The PDK used here is IHP SG13G2 with a modified .lib file: the timing, capacitance and power values were changed, while the .lef, .gds and wire RC files are unchanged. All results below are for the modified .lib, and differ from what the original PDK gives.

## config.mk

```make
export PLATFORM = ihp-sg13g2
export DESIGN_NAME = dmem_sync_hs
export DESIGN_NICKNAME = d
export VERILOG_FILES = /design/src/rtl/dmem_sync_hs.sv
export SDC_FILE = /design/constraint.sdc
export NUM_CORES = 1
export LEC_CHECK = 0
export ABC_AREA = 1
export BUFFER_PORTS_ARGS = -buffer_cell sg13g2_buf_4
export CORE_UTILIZATION = 24
export CTS_CLUSTER_DIAMETER = 80
export DETAILED_ROUTE_END_ITERATION = 12
export LIB_FILES = /design/modified/sg13g2_stdcell_typ_1p20V_25C.lib
export PLACE_DENSITY_LB_ADDON = 0.05
export SKIP_CTS_REPAIR_TIMING = 1
export SYNTH_ARGS = -nofsm -noshare
export SYNTH_HDL_FRONTEND = slang
export SYNTH_SLANG_ARGS = --single-unit
```

## constraint.sdc

```tcl
create_clock -name clk -period 2.14 [get_ports clk]
set_clock_uncertainty 0.15 [all_clocks]
set_input_delay 0.321 -clock clk [delete_from_list [all_inputs] [get_ports clk]]
set_output_delay 0.321 -clock clk [all_outputs]
set_load 0.005 [all_outputs]
```

## src/rtl/dmem_sync_hs.sv

```systemverilog
// dmem_sync_hs: single-port data memory with valid/ready request and response channels,
// 1- or 2-cycle read pipeline. Define DMEM_PARITY_EN to add per-word even parity.
module dmem_sync_hs #(
   parameter int unsigned       DATA_W    = 16,
   parameter int unsigned       ADDR_W    = 8,
   parameter int unsigned       DEPTH     = 8,
   parameter int unsigned       RD_LAT    = 1,
   parameter logic [DATA_W-1:0] INIT_WORD = 16'hFFFF
) (
   input  logic                clk,
   input  logic                rst_n,
   input  logic                req_valid,
   output logic                req_ready,
   input  logic                req_we,
   input  logic [ADDR_W-1:0]   req_addr,
   input  logic [DATA_W-1:0]   req_wdata,
   input  logic [DATA_W/8-1:0] req_be,
   output logic                rsp_valid,
   input  logic                rsp_ready,
   output logic [DATA_W-1:0]   rsp_rdata,
   output logic                rsp_err,
   output logic                rsp_perr
);
   localparam int unsigned BE_W  = DATA_W / 8;
   localparam int unsigned IDX_W = (DEPTH > 1) ? $clog2(DEPTH) : 1;

   logic [DATA_W-1:0] r_mem [DEPTH] = '{default: INIT_WORD};
`ifdef DMEM_PARITY_EN
   logic              r_par [DEPTH] = '{default: ^INIT_WORD};
`endif

   logic              r_rsp_valid;
   logic [DATA_W-1:0] r_rsp_rdata;
   logic              r_rsp_err;
   logic              r_rsp_perr;

   logic              w_stall;
   logic              w_acc;
   logic              w_rd_acc;
   logic              w_in_range;
   logic [IDX_W-1:0]  w_idx;
   logic [DATA_W-1:0] w_rd_word;
   logic [DATA_W-1:0] w_merged;
   logic [DATA_W-1:0] w_s_data;
   logic              w_s_err;
   logic              w_s_perr;
   logic              w_o_valid;
   logic [DATA_W-1:0] w_o_data;
   logic              w_o_err;
   logic              w_o_perr;

   assign w_stall    = r_rsp_valid & ~rsp_ready;
   assign req_ready  = ~w_stall;
   assign w_acc      = req_valid & ~w_stall;
   assign w_rd_acc   = w_acc & ~req_we;
   // Full address is range-checked so upper bits never alias onto implemented words
   assign w_in_range = (32'(req_addr) < DEPTH);
   assign w_idx      = req_addr[IDX_W-1:0];

   always_comb begin
      w_rd_word = r_mem[w_idx];
      w_merged  = w_rd_word;
      for (int i = 0; i < BE_W; i++) begin
         if (req_be[i]) w_merged[8*i +: 8] = req_wdata[8*i +: 8];
      end
   end

   always_ff @(posedge clk) begin
      if (w_acc && req_we && w_in_range) begin
         r_mem[w_idx] <= w_merged;
`ifdef DMEM_PARITY_EN
         r_par[w_idx] <= ^w_merged;
`endif
      end
   end

   always_comb begin
      w_s_data = '0;
      w_s_err  = 1'b1;
      w_s_perr = 1'b0;
      if (w_in_range) begin
         w_s_data = w_rd_word;
         w_s_err  = 1'b0;
`ifdef DMEM_PARITY_EN
         w_s_perr = (^w_rd_word) ^ r_par[w_idx];
`endif
      end
   end

   generate
      if (RD_LAT == 2) begin : g_lat2
         logic              r_s1_valid;
         logic [DATA_W-1:0] r_s1_data;
         logic              r_s1_err;
         logic              r_s1_perr;

         always_ff @(posedge clk or negedge rst_n) begin
            if (!rst_n) begin
               r_s1_valid <= 1'b0;
               r_s1_data  <= '0;
               r_s1_err   <= 1'b0;
               r_s1_perr  <= 1'b0;
            end else if (!w_stall) begin
               r_s1_valid <= w_rd_acc;
               if (w_rd_acc) begin
                  r_s1_data <= w_s_data;
                  r_s1_err  <= w_s_err;
                  r_s1_perr <= w_s_perr;
               end
            end
         end

         assign w_o_valid = r_s1_valid;
         assign w_o_data  = r_s1_data;
         assign w_o_err   = r_s1_err;
         assign w_o_perr  = r_s1_perr;
      end else begin : g_lat1
         assign w_o_valid = w_rd_acc;
         assign w_o_data  = w_s_data;
         assign w_o_err   = w_s_err;
         assign w_o_perr  = w_s_perr;
      end
   endgenerate

   // Response payload only moves when a new response is loaded
   always_ff @(posedge clk or negedge rst_n) begin
      if (!rst_n) begin
         r_rsp_valid <= 1'b0;
         r_rsp_rdata <= '0;
         r_rsp_err   <= 1'b0;
         r_rsp_perr  <= 1'b0;
      end else if (!w_stall) begin
         r_rsp_valid <= w_o_valid;
         if (w_o_valid) begin
            r_rsp_rdata <= w_o_data;
            r_rsp_err   <= w_o_err;
            r_rsp_perr  <= w_o_perr;
         end
      end
   end

   assign rsp_valid = r_rsp_valid;
   assign rsp_rdata = r_rsp_rdata;
   assign rsp_err   = r_rsp_err;
   assign rsp_perr  = r_rsp_perr;
endmodule

```

## ihp-sg13g2_excerpts/config.mk

```make
# From ihp-sg13g2/config.mk (excerpt)
# A value set with ?= is a default, which the design's own settings replace.
export DONT_USE_CELLS += \
sg13g2_lgcp_1 \
sg13g2_sighold \
sg13g2_slgcp_1 \
sg13g2_dfrbp_2
export MIN_ROUTING_LAYER    ?= Metal2
export MAX_ROUTING_LAYER    ?= Metal5
```

## ihp-sg13g2_excerpts/tech.lef

```lef
# From ihp-sg13g2/lef/sg13g2_tech.lef (excerpt)
LAYER Metal1
  TYPE ROUTING ;
  DIRECTION HORIZONTAL ;
  PITCH 0.42 ;
  WIDTH 0.16 ;
END Metal1
LAYER Metal2
  TYPE ROUTING ;
  DIRECTION VERTICAL ;
  PITCH 0.48 ;
  WIDTH 0.20 ;
END Metal2
LAYER Metal3
  TYPE ROUTING ;
  DIRECTION HORIZONTAL ;
  PITCH 0.42 ;
  WIDTH 0.20 ;
END Metal3
LAYER Metal4
  TYPE ROUTING ;
  DIRECTION VERTICAL ;
  PITCH 0.48 ;
  WIDTH 0.20 ;
END Metal4
LAYER Metal5
  TYPE ROUTING ;
  DIRECTION HORIZONTAL ;
  PITCH 0.42 ;
  WIDTH 0.20 ;
END Metal5
# From ihp-sg13g2/lef/sg13g2_stdcell.lef (excerpt)
SITE CoreSite
  CLASS CORE ;
  SIZE 0.48 BY 3.78 ;
END CoreSite
```

## ihp-sg13g2_excerpts/setRC.tcl

```tcl
# From ihp-sg13g2/setRC.tcl (excerpt)
# kohm/um and pF/um, for estimates until the routed wires are extracted.
set_layer_rc -layer Metal2 -resistance 2.53519E-03 -capacitance 1.69121E-04
set_layer_rc -layer Metal3 -resistance 1.54329E-03 -capacitance 1.82832E-04
set_layer_rc -layer Metal4 -resistance 6.31424E-04 -capacitance 1.66454E-04
set_layer_rc -layer Metal5 -resistance 6.84051E-04 -capacitance 8.57431E-05
set_wire_rc -signal -resistance 2.07259E-03 -capacitance 1.73072E-04
set_wire_rc -clock -resistance 2.48603E-03 -capacitance 1.44812E-04
```

## ihp-sg13g2_excerpts/modified/cells.lib

```liberty
/* Modified .lib (not the original IHP SG13G2 values) */
/* Excerpt of the modified library that the flow read. It holds, for a selection of cell families,
   the type with the most instances after synthesis of run 1. It also covers part of the worst setup
   path after synthesis of run 1. Some of that path's arcs have their delay table, with only the
   index points near the path's slews and loads. The other tables are samples, cut to their first
   index points. Everything else is left out. */
/* /design/modified/sg13g2_stdcell_typ_1p20V_25C.lib (modified) */
library (sg13g2_stdcell_typ_1p20V_25C) {
  delay_model : table_lookup;
  capacitive_load_unit (1,pf);
  leakage_power_unit : "1pW";
  time_unit : "1ns";
  voltage_unit : "1V";
  nom_voltage : 1.2;
  power_lut_template (POWER_7x7ds1) {
    variable_1 : input_transition_time;
    variable_2 : total_output_net_capacitance;
  }
  lu_table_template (TIMING_DELAY_7x7ds1) {
    variable_1 : input_net_transition;
    variable_2 : total_output_net_capacitance;
  }
  power_lut_template (passive_POWER_7x1ds1) {
    variable_1 : input_transition_time;
  }
  cell (sg13g2_a21o_1) {
    area : 12.7008;
    cell_leakage_power : 172.543;
    pin (X) {
      direction : "output";
      function : "((A1*A2)+B1)";
      timing () {
        related_pin : "A1";
        timing_sense : positive_unate;
        timing_type : combinational;
        cell_rise (TIMING_DELAY_7x7ds1) {
          index_1 ("0.0186, 0.0966, 0.174");
          index_2 ("0.001, 0.0234, 0.039");
          values ( \
            "0.10823, 0.202956, 0.261934", \
            "0.156302, 0.251195, 0.310144", \
            "0.19037, 0.286768, 0.345763" \
          );
        }
      }
    }
    pin (A1) {
      direction : "input";
      capacitance : 0.00263605;
    }
    pin (A2) {
      direction : "input";
      capacitance : 0.00272312;
    }
    pin (B1) {
      direction : "input";
      capacitance : 0.00255268;
    }
  }
  cell (sg13g2_buf_4) {
    area : 14.5152;
    pin (X) {
      direction : "output";
      function : "A";
      timing () {
        related_pin : "A";
        timing_sense : positive_unate;
        timing_type : combinational;
        cell_rise (TIMING_DELAY_7x7ds1) {
          index_1 ("0.0186, 0.0966, 0.174");
          index_2 ("0.001, 0.0936");
          values ( \
            "0.114089, 0.23582", \
            "0.181225, 0.30486", \
            "0.228731, 0.356348" \
          );
        }
      }
    }
    pin (A) {
      direction : "input";
      capacitance : 0.00281363;
    }
  }
  cell (sg13g2_buf_8) {
    area : 23.5872;
    cell_leakage_power : 1295.33;
    pin (X) {
      direction : "output";
      function : "A";
      internal_power () {
        related_pin : "A";
        rise_power (POWER_7x7ds1) {
          index_1 ("0.0186, 0.0966");
          index_2 ("0.001, 0.1872, 0.312");
          values ( \
            "0.0239889, 0.0267325, 0.0268713", \
            "0.0235164, 0.0254148, 0.0260712" \
          );
        }
      }
    }
    pin (A) {
      direction : "input";
      capacitance : 0.00650999;
    }
  }
  cell (sg13g2_dfrbpq_1) {
    area : 48.9888;
    cell_leakage_power : 541.147;
    pin (Q) {
      direction : "output";
      function : "IQ";
      timing () {
        related_pin : "CLK";
        timing_sense : non_unate;
        timing_type : rising_edge;
        cell_rise (TIMING_DELAY_7x7ds1) {
          index_1 ("0.0186, 0.0966");
          index_2 ("0.001, 0.0234");
          values ( \
            "0.253225, 0.358921", \
            "0.31409, 0.420717" \
          );
        }
      }
    }
    pin (CLK) {
      direction : "input";
      capacitance : 0.00254811;
      internal_power () {
        rise_power (passive_POWER_7x1ds1) {
          index_1 ("0.0186, 0.0966, 0.174");
          values ( \
            "0.00905838, 0.00874161, 0.00876326" \
          );
        }
      }
    }
    pin (D) {
      direction : "input";
      capacitance : 0.00130605;
    }
    pin (RESET_B) {
      direction : "input";
      capacitance : 0.00467973;
    }
    ff (IQ,IQN) {
      clear : "RESET_B'";
      clocked_on : "CLK";
      next_state : "D";
    }
  }
  cell (sg13g2_inv_4) {
    area : 10.8864;
    cell_leakage_power : 249.371;
    pin (Y) {
      direction : "output";
      function : "!(A)";
      timing () {
        related_pin : "A";
        timing_sense : negative_unate;
        timing_type : combinational;
        cell_rise (TIMING_DELAY_7x7ds1) {
          index_1 ("0.0186, 0.0966");
          index_2 ("0.001, 0.0936");
          values ( \
            "0.028407, 0.143496", \
            "0.0528122, 0.215601" \
          );
        }
      }
    }
    pin (A) {
      direction : "input";
      capacitance : 0.00886467;
    }
  }
  cell (sg13g2_nand2_1) {
    area : 7.2576;
    cell_leakage_power : 82.0581;
    pin (Y) {
      direction : "output";
      function : "!(A*B)";
      internal_power () {
        related_pin : "B";
        rise_power (POWER_7x7ds1) {
          index_1 ("0.0186, 0.0966, 0.174");
          index_2 ("0.001, 0.0234, 0.039");
          values ( \
            "0.00120843, 0.00129983, 0.00128454", \
            "0.00111393, 0.0012155, 0.00121872", \
            "0.001186, 0.0011773, 0.00120029" \
          );
        }
      }
    }
    pin (A) {
      direction : "input";
      capacitance : 0.00256848;
    }
    pin (B) {
      direction : "input";
      capacitance : 0.00265053;
    }
  }
  cell (sg13g2_nand3_1) {
    area : 9.072;
    pin (Y) {
      direction : "output";
      function : "!(A*B*C)";
      timing () {
        related_pin : "A";
        timing_sense : negative_unate;
        timing_type : combinational;
        cell_fall (TIMING_DELAY_7x7ds1) {
          index_1 ("0.0186, 0.0966");
          index_2 ("0.001, 0.0234");
          values ( \
            "0.0544727, 0.223501", \
            "0.0860815, 0.26918" \
          );
        }
      }
      timing () {
        related_pin : "B";
        timing_sense : negative_unate;
        timing_type : combinational;
        cell_rise (TIMING_DELAY_7x7ds1) {
          index_1 ("0.0186, 0.0966, 0.174");
          index_2 ("0.001, 0.0234");
          values ( \
            "0.0366261, 0.115438", \
            "0.0707383, 0.169165", \
            "0.0894416, 0.212542" \
          );
        }
      }
    }
    pin (A) {
      direction : "input";
      capacitance : 0.002563;
    }
    pin (B) {
      direction : "input";
      capacitance : 0.00267845;
    }
    pin (C) {
      direction : "input";
      capacitance : 0.00265146;
    }
  }
  cell (sg13g2_nor2_1) {
    area : 7.2576;
    cell_leakage_power : 142.628;
    pin (Y) {
      direction : "output";
      function : "!(A+B)";
    }
    pin (A) {
      direction : "input";
      capacitance : 0.00258458;
    }
    pin (B) {
      direction : "input";
      capacitance : 0.0024812;
    }
  }
  cell (sg13g2_nor2_2) {
    area : 10.8864;
    pin (Y) {
      direction : "output";
      function : "!(A+B)";
      timing () {
        related_pin : "A";
        timing_sense : negative_unate;
        timing_type : combinational;
        cell_rise (TIMING_DELAY_7x7ds1) {
          index_1 ("0.0186, 0.0966");
          index_2 ("0.001, 0.0234, 0.039");
          values ( \
            "0.0520009, 0.140188, 0.200059", \
            "0.0828011, 0.180705, 0.241627" \
          );
        }
      }
    }
    pin (A) {
      direction : "input";
      capacitance : 0.00493282;
    }
    pin (B) {
      direction : "input";
      capacitance : 0.00476367;
    }
  }
  cell (sg13g2_tiehi) {
    area : 7.2576;
    cell_leakage_power : 53.4208;
    pin (L_HI) {
      direction : "output";
      function : "1";
    }
  }
}
```

(results with the modified .lib)
# The excerpt's cells in the synthesized netlist of run 1
[synth_cell_usage]
columns = ["lib_cell", "n", "area_um2"]
rows = [
  ["nand2_1", 414, 3004.6],
  ["nand3_1", 190, 1723.7],
  ["dfrbpq_1", 146, 7152.4],
  ["nor2_1", 38, 275.8],
  ["buf_8", 25, 589.7],
  ["a21o_1", 16, 203.2],
  ["buf_4", 10, 145.2],
  ["inv_4", 5, 54.4],
  ["nor2_2", 1, 10.9],
  ["tiehi", 1, 7.3],
  ["types not in the excerpt (14)", 111, 1097.7],
  ["total", 957, 14264.8],
]

# Worst setup path after synthesis of run 1, arc by arc
# No wires, ideal clock.
[synth_launch]
kind = "input to register"
port_arrival_ns = 0.3210
[synth_arcs]
columns = ["lib_cell", "pins", "edges", "input_slew_ns", "fanout", "load_cap_pF", "cell_delay_ns"]
rows = [
  ["buf_8", "A to X", "fall to fall", 0.0000, 4, 0.0181, 0.0969],
  ["buf_8", "A to X", "fall to fall", 0.0350, 10, 0.0331, 0.1324],
  ["nor2_2", "A to Y", "fall to rise", 0.0458, 8, 0.0249, 0.1599],
  ["buf_8", "A to X", "rise to rise", 0.1617, 10, 0.0288, 0.2023],
  ["nand2_1", "A to Y", "rise to fall", 0.0552, 1, 0.0025, 0.0594],
  ["nand2_1", "A to Y", "fall to rise", 0.0424, 1, 0.0026, 0.0422],
  ["nor2_1", "A to Y", "rise to fall", 0.0442, 2, 0.0051, 0.0588],
  ["nand3_1", "B to Y", "fall to rise", 0.0417, 1, 0.0029, 0.0540],
  ["buf_4", "A to X", "rise to rise", 0.0752, 8, 0.0208, 0.1891],
  ["nand3_1", "A to Y", "rise to fall", 0.0644, 1, 0.0025, 0.0851],
  ["nand2_1", "A to Y", "fall to rise", 0.0708, 1, 0.0013, 0.0469],
]
[synth_path_end]
t_arrival_ns = 1.4480
t_required_ns = 1.7938
slack_ns = 0.3458

(results with the modified .lib)
==> results of run 1 <==
-- final cells by class --
class	instances	area (µm²)	area share, %
sequential	146	7150	40.1
multi-input combinational	719	5820	32.6
timing repair buffer	207	2060	11.6
clock buffer	63	1710	9.57
tie	129	936	5.25
inverter	17	165	0.925
-- cells in the final DEF, fill, tap and decap left out, drive strengths merged --
| master | count |
|---|---|
| a21oi | 1 |
| buf | 267 |
| nand2 | 422 |
| tiehi | 128 |
| nand3 | 190 |
| a21o | 16 |
| dfrbpq | 146 |
| tielo | 1 |
| nor3 | 7 |
| nor2b | 19 |
| nand4 | 7 |
| nand2b | 18 |
| dlygate4sd3 | 3 |
| nor2 | 39 |
| inv | 17 |
-- through the flow --
step | power, mW | cells | setup TNS (ns)
finish | 5.84 | 1281 | 0
detailed placement | 3.36 | 1210 | -30.08
global placement | 3.36 | 1210 | -30.04
global route | 6.07 | 1281 | -0.0331
floorplan | 3.26 | 1084 | 0
CTS | 5.90 | 1273 | 0
-- cells by family (layout without fill, tap and decap cells) --
family                 count (synthesis)  count (layout)  synth area share, %
flip-flops                           146             146                 50.1
AO/OA/AOI/OAI                         17              17                 1.49
other                                  2             129                0.102
AND/OR/NAND/NOR                      702             702                 39.3
buffers and inverters                 90             287                 8.97
-- power breakdown --
group,internal [mW],switching (mW)
registers,3.07,0.0145
clock network,1.60,0.921
logic,0.0587,0.177
total,4.72,1.11
-- metal layers --
layer,part of all wire [%],vias to the layer above
Metal5,0,-
Metal4,1.3,0
Metal3,49,37
Metal2,50,3022
Metal1,-,3696
-- sequential cells by signal (all words and copies together) (netlist names) --
name       cells
r_mem        128
rsp_err        1
rsp_rdata     16
rsp_valid      1
-- synthesized netlist by cell type --
library cell	count	area, µm²
nand2_1	414	3000
nand3_1	190	1720
dfrbpq_1	146	7150
nor2_1	38	276
buf_8	25	590
buf_1	21	152
nor2b_1	19	172
nand2b_1	18	163
a21o_1	16	203
buf_2	15	136
buf_4	10	145
nand2_2	8	87.1
nand4_1	7	76.2
inv_1	5	27.2
inv_4	5	54.4
inv_2	4	29.0
nor3_2	4	65.3
inv_8	3	54.4
nor3_1	3	27.2
buf_16	2	90.7
a21oi_1	1	9.07
nor2_2	1	10.9
tiehi	1	7.26
tielo	1	7.26
-- worst register-to-register path, stage by stage (launching register included) --
cell and delay [ns]:
dfrbpq_1 0.29, nand2b_1 0.07, nand2_2 0.07, nor2b_1 0.08
nand2b_1 0.13, inv_4 0.17, nand2_2 0.19, inv_8 0.17
buf_2 0.21, nand3_1 0.11, nand2_1 0.07
-- worst max-delay path by stage --
| stage | end | slack, ns | cells past startpoint |
|---|---|---|---|
| 2_1_floorplan | r_mem[0][14]$_DFFE_PP_ | 0.35 | 11 |
| 3_3_place_gp | r_mem[5][4]$_DFFE_PP_ | -0.37 | 10 |
| 3_5_place_dp | r_mem[5][4]$_DFFE_PP_ | -0.38 | 10 |
| 4_1_cts | r_mem[2][0]$_DFFE_PP_ | 0.11 | 10 |
| 5_1_grt | r_mem[4][2]$_DFFE_PP_ | -0.02 | 10 |
| 6_report | r_mem[2][11]$_DFFE_PP_ | 0.18 | 10 |
==> results.sh, run 1 <==
export IMPL_wl_per_cell_um=30.3
export IMPL_n_antenna_cell=0
export IMPL_grt_overflow=0
export IMPL_placed_area_mm2=0.0160
export IMPL_grt_pass1_vias=7339
export IMPL_syn_to_final_growth_pct=25.1
export IMPL_holdPathEnd="rsp_err$_DFFE_PN0P_"
export IMPL_start_kind="input pin"
export IMPL_cts_sinks=146
export IMPL_io_pins=51
export IMPL_grt_util_metal3_pct=12.2
export IMPL_dieArea_mm2=0.0777
export IMPL_vias=6755
export IMPL_taps=0
export IMPL_crit_arrival_ns=2.21
export IMPL_num_rows=64
export IMPL_track_usage_pct=6.71
export IMPL_critPathSlowestCell="dlygate4sd3_1"
export IMPL_wl_metal2_mm=19.2
export IMPL_nNetsFinal=1300
export IMPL_io_buffers=49
export IMPL_cts_root_buf="buf_8"
export IMPL_crit_type="in2reg"
export IMPL_drt_iter0_markers=263
export IMPL_antenna_found_initial=0
export IMPL_route_detailed_drc=0
export IMPL_dp_hpwl_mm=29.1
export IMPL_crit_path_start="req_we"
export IMPL_clock_latency_ns=0.60
export IMPL_drt_total_wl_mm=38.9
export IMPL_die_height_um=279
export IMPL_drive_gt1_share_pct=15.6
export IMPL_violations="max-fanout violations"
export IMPL_min_path_type="in2reg"
export IMPL_drv_fanout=1
export IMPL_die_w_um=279
export IMPL_htreeDepth=5
export IMPL_clkTransAtPathRegs_ns=0.05
export IMPL_final_util_pct=30.3
export IMPL_place_congestion=0.448
export IMPL_metal3WireLength_mm=19.1
export IMPL_cp_cell_sequence="dlygate4sd3_1, buf_4, nor2b_1, nand2b_1, inv_4, nand2_2, inv_8, buf_2, nand3_1, nand2_1"
export IMPL_rr_endpoint="r_mem[2][11]$_DFFE_PP_"
export IMPL_irDropWorstVdd_mv=16.3
export IMPL_drtPass1Iterations=4
export IMPL_dp_slack_ns=-0.381
export IMPL_max_freq_mhz=510
export IMPL_synth_seq_cells=146
export IMPL_cts_buffer_depth=3
export IMPL_maxCapViolations=0
export IMPL_status="finished with violations"
export IMPL_p_per_area_mw_per_mm2=327
export IMPL_cts_buffers=49
export IMPL_metal2_usage_pct=14.9
export IMPL_yosysSeqAreaShare_pct=50.1
export IMPL_relSlewSlack_pct=78.5
export IMPL_wl_metal4_um=494
export IMPL_grt_busiest_layer="Metal2"
export IMPL_worst_setup_path_end_kind="register"
export IMPL_use_metal4_pct=0
export IMPL_min_from="req_valid"
export IMPL_whs_path_depth=6
export IMPL_period_share_pct=91.6
export IMPL_crit_buf_inv=5
export IMPL_finalHoldWorstSlack_ns=0.0938
export IMPL_cts_tree="done"
export IMPL_grt_pass1_wl_mm=56.4
export IMPL_finalHoldViolCount=0
export IMPL_finish_instance_area_mm2=0.0178
export IMPL_n_fill_cell=4093
export IMPL_leakage_nw=2530
export IMPL_period_needed_ns=1.96
export IMPL_vias_per_cell=5.27
export IMPL_r2r_slack_ns=0.25
export IMPL_start_util_pct=24.2
export IMPL_avgSynthCellArea_um2=14.9
export IMPL_crit_fanout=8
export IMPL_r2r_start="rsp_valid$_DFFE_PN0N_"
export IMPL_cp_top_family="buffers and inverters"
export IMPL_synthCells=957
export IMPL_finalSetupViolCount=0
export IMPL_setup_slack_ns=0.180
export IMPL_cp_slowest_stage_delay_ns=0.56
export IMPL_ys_warn_count=1
export IMPL_reg2regPathDepth=10
export IMPL_syn_area_mm2=0.0143
export IMPL_core_area_mm2=0.0589
export IMPL_slew_viol_final=0
export IMPL_grt_start_max_net_pins=17
export IMPL_rsz0062_at_grt="true"
export IMPL_ys_types=24
export IMPL_tightest_slew_ns=0.538
export IMPL_required_ns=2.39
export IMPL_ant_nets=0
Power figures use the tool's default switching activity.
==> inputs of run 2 (changes only) <==
--- a/config.mk
+++ b/config.mk
@@ -5,7 +5,7 @@
 export SDC_FILE = /design/constraint.sdc
 export NUM_CORES = 1
 export LEC_CHECK = 0
-export ABC_AREA = 1
+export ABC_AREA = 0
 export BUFFER_PORTS_ARGS = -buffer_cell sg13g2_buf_4
 export CORE_UTILIZATION = 24
 export CTS_CLUSTER_DIAMETER = 80
(results with the modified .lib)
==> results.sh, run 2 <==
export IMPL_drive_gt1_share_pct=20.6
export IMPL_vias_per_cell=5.40
export IMPL_die_height_um=269
export IMPL_min_path_type="in2reg"
export IMPL_crit_type="reg2reg"
export IMPL_largest_register_ffs=128
export IMPL_dp_hpwl_mm=23.4
export IMPL_period_share_pct=96.9
export IMPL_grt_overflow=0
export IMPL_clock_latency_ns=0.59
export IMPL_avgSynthCellArea_um2=19.4
export IMPL_start_util_pct=24.4
export IMPL_taps=0
export IMPL_crit_fanout=8
export IMPL_worst_setup_path_end_kind="register"
export IMPL_ys_warn_count=1
export IMPL_yosys_area_top_type_share_pct=54.4
export IMPL_start_kind="register"
export IMPL_drt_total_wl_mm=30.2
export IMPL_io_pins=51
export IMPL_drt_iter0_markers=207
export IMPL_period_needed_ns=2.07
export IMPL_ant_nets=0
export IMPL_num_rows=61
export IMPL_synth_area_top_cells="dfrbpq_1 (54%), o21ai_1 (9.6%), nand2_1 (7.1%)"
export IMPL_leakage_nw=2340
export IMPL_grt_pass1_vias=6069
export IMPL_rsz0062_at_grt="true"
export IMPL_r2r_start="rsp_valid$_DFFE_PN0N_"
export IMPL_clkTransAtPathRegs_ns=0.05
export IMPL_htreeDepth=5
export IMPL_cts_buffers=49
export IMPL_n_antenna_cell=0
export IMPL_placed_area_mm2=0.0150
export IMPL_maxCapViolations=0
export IMPL_synthCells=678
export IMPL_irDropWorstVdd_mv=7.08
export IMPL_die_w_um=269
export IMPL_cts_buffer_depth=3
export IMPL_finalHoldWorstSlack_ns=0.0488
export IMPL_core_area_mm2=0.0539
export IMPL_status="finished with violations"
export IMPL_tightest_slew_ns=0.342
export IMPL_antenna_found_initial=0
export IMPL_required_ns=2.34
export IMPL_synth_seq_cells=146
export IMPL_crit_path_start="rsp_valid$_DFFE_PN0N_"
export IMPL_nNetsFinal=1053
export IMPL_route_detailed_drc=0
export IMPL_p_per_area_mw_per_mm2=339
export IMPL_finish_instance_area_mm2=0.0173
export IMPL_cts_sinks=146
export IMPL_wl_per_cell_um=29.2
export IMPL_crit_arrival_ns=2.28
export IMPL_io_buffers=49
export IMPL_ys_flop_type="dfrbpq_1"
export IMPL_cts_root_buf="buf_8"
export IMPL_dieArea_mm2=0.0724
export IMPL_final_common_cell="dfrbpq_1"
export IMPL_finalSetupViolCount=0
export IMPL_synth_commonest_cells="dfrbpq_1 (146), o21ai_1 (139), nand2_1 (128), mux2_1 (38), nand2b_1 (30)"
export IMPL_setup_tns_ns=0
export IMPL_ys_types=34
export IMPL_relSlewSlack_pct=86.4
export IMPL_track_usage_pct=5.56
export IMPL_max_freq_mhz=482
export IMPL_synth_top_area_cell="dfrbpq_1"
export IMPL_min_from="rsp_ready"
export IMPL_vias=5580
export IMPL_drv_fanout=1
export IMPL_grt_start_max_net_pins=17
export IMPL_cts_tree="done"
export IMPL_final_cell_mix="dfrbpq_1 (146), o21ai_1 (139), nand2_1 (128), tiehi (128), buf_1 (102)"
export IMPL_syn_area_mm2=0.0131
export IMPL_drtPass1Iterations=4
export IMPL_place_congestion=0.455
export IMPL_grt_pass1_wl_mm=44.9
export IMPL_finalHoldViolCount=0
export IMPL_largest_register="r_mem"
export IMPL_slew_viol_final=0
export IMPL_violations="max-fanout violations"
export IMPL_yosysMostFrequentCell="dfrbpq_1"
export IMPL_yosysSeqAreaShare_pct=54.4
export IMPL_syn_to_final_growth_pct=31.7
==> run 2: report_power, final <==
group	internal [mW]	switching, mW
logic	0.112	0.176
registers	3.07	0.0167
clock network	1.60	0.899
total	4.78	1.09
==> run 2: stage by stage <==
step / utilization, % / instances / total power [mW] / setup WS [ns]
floorplan: - / 805 / 3.31 / 0.120
global placement: 27.9 / 955 / 3.41 / -0.711
detailed placement: 27.9 / 955 / 3.42 / -0.719
CTS: 31.0 / 1018 / 5.94 / -0.261
global route: 32.1 / 1034 / 6.15 / -0.100
finish: 32.1 / 1034 / 5.88 / 0.0659
==> run 2: worst max-delay path, cell delays in order (launching register included) <==
cell      delay (ns)
dfrbpq_1        0.29
nand2b_1        0.06
and2_2          0.28
buf_1           0.17
nand4_1         0.20
buf_2           0.24
buf_2           0.16
nand2b_1        0.12
o21ai_1         0.18
==> run 2: kinds of logic (layout without fill, tap and decap cells) <==
kind of cell,after synthesis,count (layout),share of synthesized area [%]
AND/OR/NAND/NOR,213,213,13.4
other,2,129,0.110
flip-flops,146,146,54.4
multiplexers,52,52,9.30
AO/OA/AOI/OAI,183,183,13.7
buffers and inverters,82,311,9.11
==> run 2: worst paths after layout <==
| path | to | slack, ns | cells past startpoint |
|---|---|---|---|
| hold / removal | rsp_valid$_DFFE_PN0N_ | 0.05 | 4 |
| hold reg to reg | rsp_rdata[9]$_DFFE_PN0P_ | 0.31 | 2 |
| max in group asynchronous | rsp_rdata[13]$_DFFE_PN0P_ | 0.82 | 3 |
| min in group asynchronous | rsp_rdata[2]$_DFFE_PN0P_ | 0.55 | 2 |
| setup / recovery | r_mem[1][10]$_DFFE_PP_ | 0.07 | 8 |
| setup reg to reg | r_mem[1][10]$_DFFE_PP_ | 0.07 | 8 |
==> run 2: metal layers <==
| metal | vias up | wire length (µm) | GRT usage [%] |
|---|---|---|---|
| Metal2 | 2492 | 15000 | 12.3 |
| Metal4 | 0 | 272 | 0 |
| Metal3 | 44 | 14900 | 10.1 |
| Metal5 | - | 0 | 0 |
| Metal1 | 3044 | - | - |
==> run 2: area by class of cell <==
type                       count  area [µm²]
sequential                   146        7150
inverter                       7        39.9
clock buffer                  63        1710
multi-input combinational    448        4780
fill                        3574       36600
tie                          129         936
timing repair buffer         241        2700
==> inputs of run 3 (changes only) <==
--- a/config.mk
+++ b/config.mk
@@ -7,6 +7,7 @@
 export LEC_CHECK = 0
 export ABC_AREA = 0
 export BUFFER_PORTS_ARGS = -buffer_cell sg13g2_buf_4
+export CORE_ASPECT_RATIO = 0.7
 export CORE_UTILIZATION = 24
 export CTS_CLUSTER_DIAMETER = 80
 export DETAILED_ROUTE_END_ITERATION = 12
(results with the modified .lib)
==> results.sh, run 3 (same netlist as run 2, synthesis figures left out) <==
export IMPL_dp_cells=953
export IMPL_drt_iter0_markers=221
export IMPL_drtPass1Iterations=4
export IMPL_syn_to_final_growth_pct=43.0
export IMPL_relSlewSlack_pct=86.1
export IMPL_required_ns=2.23
export IMPL_place_congestion=0.443
export IMPL_grt_pass1_vias=6163
export IMPL_htreeDepth=5
export IMPL_whs_path_depth=4
export IMPL_grt_start_max_net_pins=17
export IMPL_p_per_area_mw_per_mm2=360
export IMPL_drv_fanout=1
export IMPL_finalSetupViolCount=17
export IMPL_n_fill_cell=3464
export IMPL_setup_tns_ns=-0.601
export IMPL_status="finished with violations"
export IMPL_period_needed_ns=2.25
export IMPL_slew_viol_final=0
export IMPL_io_pins=51
export IMPL_cts_buffer_depth=3
export IMPL_drt_total_wl_mm=30.8
export IMPL_crit_arrival_ns=2.33
export IMPL_start_kind="register"
export IMPL_wl_metal2_mm=14.2
export IMPL_route_detailed_drc=0
export IMPL_min_path_type="in2reg"
export IMPL_p_total_mw=6.77
export IMPL_taps=0
export IMPL_cts_tree="done"
export IMPL_ant_nets=0
export IMPL_worst_setup_path_end_kind="register"
export IMPL_period_share_pct=105
export IMPL_dieArea_mm2=0.0726
export IMPL_rsz0062_at_grt="true"
export IMPL_largest_register_ffs=128
export IMPL_n_antenna_cell=0
export IMPL_drive_gt1_share_pct=22.9
export IMPL_final_cell_mix="dfrbpq_1 (144), o21ai_1 (139), tiehi (128), nand2_1 (127), buf_1 (98)"
export IMPL_clkTransAtPathRegs_ns=0.03
export IMPL_vias_per_cell=5.41
export IMPL_nNetsFinal=1066
export IMPL_grt_pass1_wl_mm=45.7
export IMPL_reg2regPathDepth=7
export IMPL_io_buffers=49
export IMPL_max_freq_mhz=445
export IMPL_placed_area_mm2=0.0150
export IMPL_antenna_found_initial=0
export IMPL_vias=5669
export IMPL_die_w_um=315
export IMPL_tightest_slew_ns=0.348
export IMPL_final_common_cell="dfrbpq_1"
export IMPL_leakage_nw=2340
export IMPL_setup_slack_ns=-0.106
export IMPL_final_util_pct=34.9
export IMPL_finish_instance_area_mm2=0.0188
export IMPL_cts_root_buf="buf_16"
export IMPL_crit_type="reg2reg"
export IMPL_wl_metal4_um=180
export IMPL_metal3WireLength_mm=16.4
export IMPL_start_util_pct=24.4
export IMPL_crit_fanout=5
export IMPL_maxCapViolations=0
export IMPL_cts_buffers=49
export IMPL_num_rows=51
export IMPL_finalHoldWorstSlack_ns=0.117
export IMPL_grt_overflow=0
export IMPL_clock_latency_ns=0.46
export IMPL_die_height_um=231
export IMPL_track_usage_pct=5.66
export IMPL_dp_hpwl_mm=23.8
export IMPL_fin_cells=1047
export IMPL_largest_register="r_mem"
export IMPL_irDropWorstVdd_mv=6.05
export IMPL_finalHoldViolCount=0
export IMPL_wl_per_cell_um=29.4
export IMPL_core_area_mm2=0.0539
export IMPL_dp_slack_ns=-0.911
export IMPL_violations="max-fanout violations, negative setup slack"
export IMPL_cts_sinks=146
run 3: cell type report:
cell class | count | area [µm²] | area share (%)
clock buffers | 63 | 2430 | 12.9
repair buffers | 254 | 3440 | 18.3
tie cells | 129 | 936 | 4.98
flip-flops and latches | 146 | 7160 | 38.1
inverters | 7 | 41.7 | 0.222
multi-input cells | 448 | 4810 | 25.6
run 3: final timing paths:
check                      slack (ns)                 startpoint                        end
setup / recovery                -0.11      r_mem[5][3]$_DFFE_PP_      r_mem[3][3]$_DFFE_PP_
hold / removal                   0.12                  req_valid   rsp_rdata[7]$_DFFE_PN0P_
setup reg to reg                -0.11      r_mem[5][3]$_DFFE_PP_      r_mem[3][3]$_DFFE_PP_
hold reg to reg                  0.29  rsp_rdata[13]$_DFFE_PN0P_  rsp_rdata[13]$_DFFE_PN0P_
max in group asynchronous        0.64                      rst_n  rsp_rdata[12]$_DFFE_PN0P_
min in group asynchronous        0.68                      rst_n   rsp_rdata[2]$_DFFE_PN0P_
run 3: layer usage:
layer,vias to the layer above,global-route usage (%),part of all wire [%]
Metal1,3070,-,-
Metal2,2571,11.4,46
Metal3,28,11.2,53
Metal4,0,0,0.58
Metal5,-,0,0
run 3: worst max-delay path, stage by stage, from the launching register on:
cell	delay, ns
dfrbpq_2	0.29
mux2_1	0.19
a221oi_1	0.26
o21ai_1	0.20
buf_2	0.20
o21ai_1	0.28
buf_4	0.32
o21ai_1	0.13
run 3: where the power goes:
group          switching [mW]  internal, mW
Clock                    1.06          2.30
Combinational           0.182         0.126
Sequential             0.0175          3.08
Total                    1.26          5.51
